`config.mk`:
```
export PLATFORM = ihp-sg13g2
export DESIGN_NAME = srx_iter_32bit
export DESIGN_NICKNAME = d
export VERILOG_FILES = /design/src/rtl/srx_pkg.sv /design/src/rtl/srx_step.sv /design/src/rtl/srx_iter_32bit.sv
export SDC_FILE = /design/constraint.sdc
export NUM_CORES = 1
export LEC_CHECK = 0
export BUFFER_PORTS_ARGS = -buffer_cell sg13g2_buf_2
export CORE_MARGIN = 24
export CORE_UTILIZATION = 60
export DETAILED_ROUTE_END_ITERATION = 8
export GPL_ROUTABILITY_DRIVEN = 1
export PLACE_DENSITY = 0.89
export RECOVER_POWER = 50
export SLEW_MARGIN = 0
export SYNTH_ARGS = -nofsm -noshare
export SYNTH_HDL_FRONTEND = slang
export SYNTH_SLANG_ARGS = --single-unit
```
`constraint.sdc`:
```
create_clock -name clk_i -period 2.1 [get_ports clk_i]
set_clock_uncertainty 0.1 [all_clocks]
set_input_delay 0.525 -clock clk_i [delete_from_list [all_inputs] [get_ports clk_i]]
set_output_delay 0.525 -clock clk_i [all_outputs]
set_load 0.01 [all_outputs]
```
`src/rtl/srx_pkg.sv`:
```
// Shared types and sizing for the iterative right shifter.
package srx_pkg;

   localparam int unsigned DATA_W  = 32;
   localparam int unsigned SHAMT_W = 5;
   localparam int unsigned STEP    = 4;
   localparam int unsigned K_W     = $clog2(STEP) + 1;

   typedef enum logic [1:0] {
      SRX_IDLE,
      SRX_SHIFT,
      SRX_DONE
   } srx_state_e;

endpackage : srx_pkg

```
`src/rtl/srx_step.sv`:
```
// One iteration of the right shifter: shift by k (0..STEP), back-fill with fill.
module srx_step
   import srx_pkg::*;
(
   input  logic [DATA_W-1:0] word,
   input  logic [K_W-1:0]    k,
   input  logic              fill,
   output logic [DATA_W-1:0] shifted
);

   logic [DATA_W-1:0] ones;
   logic [DATA_W-1:0] top_mask;

   // Vacated top bits are selected by a shifted all-ones mask.
   always_comb begin
      ones     = '1;
      top_mask = ~(ones >> k);
      shifted  = (word >> k) | (fill ? top_mask : '0);
   end

endmodule : srx_step

```
`src/rtl/srx_iter_32bit.sv`:
```
// Multi-cycle SRL/SRA unit retiring up to STEP bit positions per cycle.
module srx_iter_32bit
   import srx_pkg::*;
(
   input  logic               clk_i,
   input  logic               rst_i,
   input  logic               start_i,
   output logic               ready_o,
   input  logic [DATA_W-1:0]  a_i,
   input  logic [SHAMT_W-1:0] shift_i,
   input  logic               arith_i,
   output logic [DATA_W-1:0]  s_o,
   output logic               valid_o,
   input  logic               ack_i
);

   srx_state_e         state;
   logic [DATA_W-1:0]  work;
   logic [SHAMT_W-1:0] count;
   logic               fill;
   logic               valid_q;

   logic [K_W-1:0]     k_c;
   logic [DATA_W-1:0]  step_word;

   // Bits retired this cycle: the remaining count, capped at STEP.
   always_comb begin
      k_c = K_W'(STEP);
      if (count <= SHAMT_W'(STEP)) begin
         k_c = K_W'(count);
      end
   end

   srx_step u_step (
      .word    (work),
      .k       (k_c),
      .fill    (fill),
      .shifted (step_word)
   );

   assign ready_o = (state == SRX_IDLE) && !rst_i;
   assign valid_o = valid_q;
   assign s_o     = valid_q ? work : '0;

   // Control FSM and datapath registers; reset discards any in-flight request.
   always_ff @(posedge clk_i) begin
      if (rst_i) begin
         state   <= SRX_IDLE;
         work    <= '0;
         count   <= '0;
         fill    <= 1'b0;
         valid_q <= 1'b0;
      end else begin
         case (state)
            SRX_IDLE: begin
               if (start_i) begin
                  work  <= a_i;
                  count <= shift_i;
                  fill  <= arith_i & a_i[DATA_W-1];
                  state <= SRX_SHIFT;
               end
            end
            SRX_SHIFT: begin
               work  <= step_word;
               count <= count - SHAMT_W'(k_c);
               if (count <= SHAMT_W'(STEP)) begin
                  state   <= SRX_DONE;
                  valid_q <= 1'b1;
               end
            end
            SRX_DONE: begin
               if (ack_i) begin
                  state   <= SRX_IDLE;
                  valid_q <= 1'b0;
               end
            end
            default: begin
               state   <= SRX_IDLE;
               valid_q <= 1'b0;
            end
         endcase
      end
   end

endmodule : srx_iter_32bit

```
==> results of run 1 <==
final cells by class:
type / count / area [sq um] / area share, %
inverter: 22 / 121.6 / 1.678
clock buffer: 9 / 130.6 / 1.803
clock inverter: 7 / 38.10 / 0.5258
timing repair buffer: 125 / 1025 / 14.15
tie: 41 / 297.6 / 4.106
sequential: 41 / 2009 / 27.72
multi-input combinational: 344 / 3625 / 50.03
per-layer routing:
| layer | global-route usage, % | vias to the layer above | part of all wire (%) |
|---|---|---|---|
| Metal4 | 0.5237 | 15 | 9.5 |
| Metal2 | 25.23 | 1816 | 47 |
| Metal1 | - | 1896 | - |
| Metal5 | 0.1675 | - | 0.92 |
| Metal3 | 14.61 | 298 | 42 |
sequential cells by signal (all words and copies together), names as in the netlist:
signal	flops
work	32
count	5
state	2
valid_o	1
fill	1
report_power, final:
part	internal [mW]	switching (mW)
combinational	0.204	0.312
clock	0.167	0.193
sequential	1.17	0.0932
total	1.54	0.598
cell families after synthesis:
kind of cell,synth area share [%]
compound gates,27.26
simple gates,23.51
other cells,0.1136
mux,6.133
buf+inv,11.56
flops,31.43
worst paths after layout:
kind | start | to
setup reg to reg | count[4] | work[10]
hold / removal | work[0] | work[0]
setup / recovery | count[4] | work[10]
hold reg to reg | work[0] | work[0]
worst min-delay path, cell delays in order, from the launching register on:
cell and delay (ns):
dfrbpq_1 0.18, inv_1 0.03, a221oi_1 0.06
Yosys cell counts, types with 8 or more instances:
master	count
nor2_1	24
nand2b_1	8
buf_4	8
mux2_1	9
a21oi_1	55
nand3_1	18
a221oi_1	38
nand2_1	26
o21ai_1	49
buf_2	11
a21o_1	14
buf_1	33
inv_1	21
and2_1	39
nor3_1	17
dfrbpq_1	41
layout by cell type, fill, tap and decap left out, drive strengths merged:
| cell | instances |
|---|---|
| buf | 134 |
| a21oi | 56 |
| o21ai | 49 |
| dfrbpq | 41 |
| tiehi | 41 |
| and2 | 39 |
| a221oi | 38 |
| inv | 29 |
| nand2 | 29 |
| nor2 | 27 |
| nor3 | 21 |
| nand3 | 18 |
| a21o | 14 |
| mux2 | 9 |
| nand2b | 9 |
| nor2b | 7 |
| or2 | 6 |
| mux4 | 6 |
| and3 | 5 |
| a22oi | 5 |
| or3 | 2 |
| nand4 | 2 |
| nor4 | 2 |
==> summary.txt, run 1 <==
Layout
  – NumNets Final: approximately 630
  – Share of cells above drive strength 1: approximately 14%
  – Design Area, Final: 7247 sq um
  – FILL cells: 540
  – Final Non-Filler Cells: roughly 590
  – # diodes: 0
  – Final core occ: slightly above 70%
  – P&R area growth vs syn: 13.40%

Worst setup path
  – CP arrival: 1.85 ns
  – Worst R2R Path Depth: 7
  – Most common cell on crit path: nor2_1
  – WS Path Type: flop to flop
  – CP endpoint kind: flop
  – Worst path max stage delay: roughly 0.37 ns
  – CP cell instances: or3_1, nor2_1, buf_4, buf_2, mux4_1, nor2_1, nor3_2
  – Cell family with most CP delay: simple AND/OR/NAND/NOR gates
  – Critical Path Slowest Stage Cell: nor2_1
  – Worst Path Required: between 2 and 2.5 ns
  – Buffers plus inverters on the worst setup path: 2
  – CP Launch Type: flop
  – CP Max Fanout: 8
  – Cell count along the critical path: 7
  – Flop2flop setup slack: 0.26 ns

Global routing
  – Largest net degree at the start of global routing: 9
  – Vias in the first global route: slightly below 4000
  – GR Util All Layers: roughly a tenth
  – First-pass GRT wire length: between 20000 and 30000 um
  – Gr ovfl total: 0
  – Antenna violations before repair: 0

Clocking
  – CTS sink cnt: 41
  – CTS root buf: buf_4
  – H-tree levels: 3
  – Clock buffer depth: 2
  – Clock transition at the registers of the reported paths: 0.04 ns
  – # hold bufs at CTS: 0
  – PostCTS Resize Cnt: 0
  – Num CTS Buffers: 9
  – CTS tree: built
  – Worst skew pair latency: 0.23 ns
  – Postcts setup bufs: 0

Synthesis
  – Top cells by area, synth: dfrbpq_1, a221oi_1, a21oi_1, o21ai_1, and2_1
  – Synth unique cells: 33
  – Post-Syn Instances: 465
  – Yosys Warn Count: 1
  – Dominant cell type by area after synthesis: dfrbpq_1
  – Top_reg_cell synth: dfrbpq_1
  – Area fraction of the dominant cell type after synthesis: a little under a third
  – Post-synthesis sequential area ratio: 31.43%
  – #FFs+latches synth: 41
  – Synth Cell Area: around 6400 sq um
  – Syn_area_per_cell: 13.74 sq um

Placed design
  – DP Worst Slack: 0.3642 ns
  – DP HPWL: 13220 um
  – RD Place Congestion: 0.5235
  – Post-Place Cells: between 500 and 600
  – Post-DP Area: about 7000 sq um
  – Port bufs: 75

Routing
  – Final ANT Viol Nets: 0
  – Detailed-route DRC error count: 0
  – Final wirelength: between 15000 and 20000 um
  – Vias per cell: 6.834
  – 1st-iter DRT viols: approximately 460
  – DR vias: slightly above 4000
  – Wl on Metal2: approximately 7900 um
  – Wire length per cell: 28.35 um
  – Metal3 wire len: ~7100 um
  – Pre-antenna DRT Iters: 5
  – Routed wl Metal4: between 1500 and 2000 um

Pwr
  – PD cells: between 200 and 300 nW/um^2
  – Power Total: 2.139 mW
  – Worst vdd ir: 4.492 mV
  – Leak pwr: ~210 nW

Die
  – Cell row count: 26
  – Die Span Y: between 150 and 200 um
  – CORE AREA: 10140 sq um
  – Initial core utilization: ~63%
  – IO Pins: 76
  – Die area: ~23000 sq um
  – DIE WIDTH: approximately 150 um
  – Well Taps: 0

Timing
  – PnR worst setup slack: between 0.2 and 0.3 ns
  – Slew Limit Fails: 0
  – Slew headroom: between 80 and 90%
  – WHS: about 0.21 ns
  – Period utilization: between 80 and 90%
  – Setup TNS: 0 ns
  – Final Hold Fails: 0
  – Measured slew at the worst slew-check pin: 0.4388 ns
  – Maximum clock rate: about 540 MHz
  – Period minus WS final: 1.841 ns
  – Max-fanout violation count: 0
  – Setup violators final: 0
  – RSZ-0062 raised after global routing: no

Run status
  – Status: complete, no violations

Min path
  – HP Class: flop to flop
  – Hold path depth: 2

Job
  – Max-Cap Viols: 0
Note: power is estimated with default switching activity, not from simulation.
==> run 2, diff against run 1 <==
--- a/config.mk
+++ b/config.mk
@@ -7,10 +7,10 @@
 export LEC_CHECK = 0
 export BUFFER_PORTS_ARGS = -buffer_cell sg13g2_buf_2
 export CORE_MARGIN = 24
-export CORE_UTILIZATION = 60
+export CORE_UTILIZATION = 45
 export DETAILED_ROUTE_END_ITERATION = 8
 export GPL_ROUTABILITY_DRIVEN = 1
-export PLACE_DENSITY = 0.89
+export PLACE_DENSITY = 0.7
 export RECOVER_POWER = 50
 export SLEW_MARGIN = 0
 export SYNTH_ARGS = -nofsm -noshare
==> run 2 against run 1 <==
Register-to-register slack better by 0.02 ns. Total power is 0.20% higher. First-iteration DRC count is 6.3% lower. Via count is 4.2% lower. Utilization is 18 points lower. Global-route usage is 1.5 points lower. Final cell count is 0.17% higher. Highest routed layer unchanged.
==> summary.txt, run 2 (synthesis results as in run 1) <==
Clocking
  – Postcts setup bufs: 0
  – # hold bufs at CTS: 0
  – Clock transition at the registers of the reported paths: 0.05 ns
  – CTS root buf: buf_4
  – Worst skew pair latency: 0.24 ns
  – H-tree levels: 3
  – CTS tree: built
  – Num CTS Buffers: 9
  – Clock buffer depth: 2
  – PostCTS Resize Cnt: 0
  – CTS sink cnt: just over 40

Layout
  – Commonest non-fill, non-tap cells in the layout: buf_2, buf_1, a21oi_1, o21ai_1
  – Biggest regs: work (32), count (5), state (2)
  – Share of cells above drive strength 1: ~14%
  – # diodes: 0
  – Most common cell after layout, fill and taps aside: buf_2
  – Largest register by flop count: work
  – P&R area growth vs syn: 13.29%
  – NumNets Final: 627
  – Largest register FFs: 32

Global routing
  – Vias in the first global route: roughly 3900
  – Gr ovfl total: 0
  – Top Usage Layer GRT: Metal2
  – Metal2 GRT Util: just over 20%
  – First-pass GRT wire length: about 27000 um
  – Largest net degree at the start of global routing: 9
  – Grt Metal3 use: 13.62%
  – Antenna violations before repair: 0
  – GR Util All Layers: 8.370%
  – GR Layer Usage Metal4: less than 1%

Job
  – Max-Cap Viols: 0

Pwr
  – PD cells: around 300 nW/um^2
  – Clk pwr share: 16.8%
  – Int Power: 1.540 mW
  – Sequential power share: around three fifths
  – Combinational power share: between 20% and 30%
  – Worst vdd ir: roughly 4.9 mV
  – Leak pwr: about 420 nW
  – Switching power of the nets: 0.6032 mW
  – Sw frac: 28.14%

Timing
  – Period utilization: roughly 87%
  – Measured slew at the worst slew-check pin: between 0.4 and 0.5 ns
  – Final Hold Fails: 0
  – Maximum clock rate: about 550 MHz
  – Period minus WS final: ~1.8 ns
  – Max-fanout violation count: 0
  – Setup violators final: 0
  – Slew Limit Fails: 0
  – Slew headroom: about four fifths
  – RSZ-0062 raised after global routing: no
  – Setup TNS: 0 ns
  – WHS: around 0.22 ns

Worst setup path
  – CP Max Fanout: 8
  – Worst Path Required: about 2.1 ns
  – Critical Path End: work[2]
  – Worst Setup SP: count[4]
  – WS Path Type: flop to flop
  – CP arrival: 1.85 ns
  – Flop2flop setup slack: 0.28 ns
  – CP Launch Type: flop
  – CP endpoint kind: flop
  – RR Startpoint: count[4]
  – R2R Path End: work[2]
  – Worst R2R Path Depth: 6

Routing
  – Pre-antenna DRT Iters: 5
  – Final wirelength: approximately 17000 um
  – Wire length per cell: approximately 30 um
  – DR vias: roughly 3900
  – Vias per cell: 6.534
  – Final ANT Viol Nets: 0
  – 1st-iter DRT viols: 428
  – Detailed-route DRC error count: 0

Die
  – DIE WIDTH: roughly 170 um
  – Cell row count: 30
  – Die area: between 20000 and 30000 sq um
  – IO Pins: 76
  – Initial core utilization: 47.34%
  – Well Taps: 0
  – CORE AREA: between 10000 and 15000 sq um
  – Die Span Y: about 170 um

Run status
  – Status: complete, no violations

Placed design
  – DP HPWL: around 14000 um
  – Port bufs: 75
  – RD Place Congestion: roughly 0.53

Min path
  – HP Class: flop to flop
-- run 2: cell count changes in the layout (fill, tap and decap cells not counted), sizes merged --
cell / delta
buf: +1
-- run 2: power groups by stage --
stage	combinational (mW)	clock, mW	sequential [mW]
5_1_grt	0.572	0.404	1.28
2_1_floorplan	0.431	0	1.22
4_1_cts	0.512	0.368	1.26
3_5_place_dp	0.510	0	1.28
3_3_place_gp	0.502	0	1.27
6_report	0.517	0.361	1.27
-- run 2: final cells by class --
type                       count  area, sq um
clock buffer                   9        130.6
tie                           41        297.6
timing repair buffer         126         1032
multi-input combinational    344         3611
sequential                    41         2009
fill                         815         6260
inverter                      22        121.6
clock inverter                 7        38.10
-- run 2: worst max-delay path, cell delays in order (launching register included) --
cell and delay (ns):
dfrbpq_1 0.24, or3_1 0.25, nor2_1 0.35, buf_1 0.30, mux2_1 0.22, a221oi_1 0.17, o21ai_1 0.08
-- run 2: how the worst min path moves through the flow --
| stage | start | end | slack, ns | cells past startpoint |
|---|---|---|---|---|
| final | work[0] | work[0] | 0.22 | 2 |
| after global routing | work[2] | work[2] | 0.26 | 2 |
| after CTS | work[2] | work[2] | 0.23 | 2 |
| after detailed placement | work[2] | work[2] | 0.21 | 2 |
| after global placement | work[0] | work[0] | 0.20 | 2 |
| after floorplan | work[2] | work[2] | 0.18 | 2 |
-- run 2: routing by layer --
layer	wire [um]	part of all wire (%)
Metal5	11	0.064
Metal2	8245	48
Metal4	996	5.8
Metal3	8004	46
-- run 2: per-stage QoR --
step / util [%] / instances / power [mW] / setup slack (ns) / cell area (sq um)
2_1_floorplan: - / 505 / 1.651 / 0.4978 / 6681
5_1_grt: 53.63 / 590 / 2.252 / 0.1555 / 7239
3_5_place_dp: 52.70 / 574 / 1.786 / 0.4230 / 7114
3_3_place_gp: 52.70 / 574 / 1.777 / 0.4611 / 7114
6_report: 53.63 / 590 / 2.143 / 0.2775 / 7239
4_1_cts: 53.95 / 590 / 2.143 / 0.3267 / 7283
==> run 3, diff against run 2 <==
--- a/config.mk
+++ b/config.mk
@@ -6,6 +6,7 @@
 export NUM_CORES = 1
 export LEC_CHECK = 0
 export BUFFER_PORTS_ARGS = -buffer_cell sg13g2_buf_2
+export CORE_ASPECT_RATIO = 0.6
 export CORE_MARGIN = 24
 export CORE_UTILIZATION = 45
 export DETAILED_ROUTE_END_ITERATION = 8
==> run 3 against run 2 <==
Critical path depth up 1. Non-clock buffer count down 5. Clock power up 53%. Sequential power about the same. Largest power group unchanged. Highest routed layer unchanged.
==> summary.txt, run 3 (synthesis results as in run 1) <==
Routing
  – Wl on Metal2: 8270 um
  – Metal3 wire len: about 8400 um
  – Final ANT Viol Nets: 0
  – Final wirelength: around 18000 um
  – Detailed-route DRC error count: 0
  – 1st-iter DRT viols: 306
  – Routed wl Metal4: roughly 900 um
  – Wire length per cell: around 30 um
  – DR vias: about 3800
  – Vias per cell: roughly 6.5
  – Pre-antenna DRT Iters: 4

Placed design
  – Port bufs: 75
  – DP HPWL: 14110 um
  – Post-DP Area: between 7000 and 8000 sq um
  – DP Worst Slack: 0.3741 ns
  – RD Place Congestion: 0.5562
  – Post-Place Cells: 569

Layout
  – Largest register by flop count: work
  – # diodes: 0
  – P&R area growth vs syn: 14.03%
  – Design Area, Final: roughly 7300 sq um
  – Multi-input logic area: between 3000 and 4000 sq um
  – Final Non-Filler Cells: approximately 590
  – Most common cell after layout, fill and taps aside: buf_1
  – NumNets Final: between 600 and 700
  – Reg area: roughly 2000 sq um
  – Largest register FFs: 32
  – Share of cells above drive strength 1: 12.99%
  – Biggest regs: work (32), count (5), state (2)
  – Commonest non-fill, non-tap cells in the layout: buf_1, buf_2, a21oi_1, o21ai_1
  – FILL cells: 805

Die
  – Well Taps: 0
  – Die area: roughly 28000 sq um
  – DIE WIDTH: about 200 um
  – IO Pins: 76
  – Die Span Y: roughly 140 um
  – CORE AREA: between 10000 and 15000 sq um
  – Cell row count: 23
  – Initial core utilization: 47.85%

Timing
  – Setup violators final: 0
  – Max-fanout violation count: 0
  – PnR worst setup slack: around 0.35 ns
  – Setup TNS: 0 ns
  – RSZ-0062 raised after global routing: no
  – WHS: between 0.2 and 0.25 ns
  – Maximum clock rate: between 500 and 600 MHz
  – Period minus WS final: roughly 1.8 ns
  – Period utilization: 83.44%
  – Measured slew at the worst slew-check pin: 0.3881 ns
  – Slew headroom: 84.52%
  – Slew Limit Fails: 0
  – Final Hold Fails: 0

Worst setup path
  – CP endpoint kind: flop
  – WS Path Type: input port to flop
  – Worst Path Required: 2.07 ns
  – CP Max Fanout: 8
  – CP Launch Type: input port
  – CP arrival: 1.72 ns

Clocking
  – PostCTS Resize Cnt: 0
  – CTS tree: built
  – Num CTS Buffers: 9
  – Clock buffer depth: 2
  – Worst skew pair latency: around 0.18 ns
  – Clock transition at the registers of the reported paths: around 0.03 ns
  – # hold bufs at CTS: 0
  – CTS sink cnt: just over 40
  – Postcts setup bufs: 0
  – CTS root buf: buf_8
  – H-tree levels: 3

Global routing
  – GR Util All Layers: about 8.3%
  – First-pass GRT wire length: between 20000 and 30000 um
  – Antenna violations before repair: 0
  – Largest net degree at the start of global routing: 9
  – Gr ovfl total: 0
  – Vias in the first global route: roughly 3900

Pwr
  – PD cells: 321.1 nW/um^2
  – Leak pwr: 405.3 nW
  – Worst vdd ir: 5.036 mV

Job
  – Max-Cap Viols: 0

Run status
  – Status: complete, no violations

Min path
  – HP Class: flop to flop
## run 3: cell types whose count changed in the layout (fill, tap and decap cells not counted)
cell / delta
buf_2: -9
nor3_2: +2
buf_4: -9
buf_8: +9
nor2_1: -1
buf_1: +4
nor2_2: +1
nor3_1: -2
## run 3: critical path, cell delays in order
cell	delay, ns
buf_1	0.13
nor2_1	0.13
nor2_1	0.15
nor2_1	0.34
buf_1	0.27
a22oi_1	0.13
inv_1	0.04
## run 3: layout make-up
cell class,count,area share (%)
multi-input combinational,344,49.80
clock buffer,9,2.913
timing repair buffer,121,13.45
sequential,41,27.56
tie,41,4.084
inverter,22,1.668
clock inverter,7,0.5229
## run 3: path summary, 6_finish.rpt
kind,depth (start not counted),start,endpoint,slack (ns)
setup / recovery,7,start_i,work[30],0.35
setup reg to reg,6,count[4],work[2],0.35
hold reg to reg,2,work[0],work[0],0.21
hold / removal,2,work[0],work[0],0.21
## run 3: stage by stage
stage | utilization (%) | total power, mW
final | 54.57 | 2.340
after global routing | 54.57 | 2.452
after CTS | 54.90 | 2.344
after detailed placement | 53.03 | 1.784
after global placement | 53.03 | 1.773
after floorplan | - | 1.651
## run 3: report_power, final
part           internal, mW  total (mW)  switching, mW
clock                 0.325       0.554          0.229
sequential             1.17        1.27         0.0927
combinational         0.200       0.519          0.319
total                  1.70        2.34          0.640
## run 3: routing by layer
layer | track usage (%) | share of wire (%) | vias up
Metal5 | 0 | 0.25 | -
Metal4 | 0.3923 | 5.1 | 8
Metal3 | 14.18 | 48 | 146
Metal2 | 19.15 | 47 | 1740
Metal1 | - | - | 1893
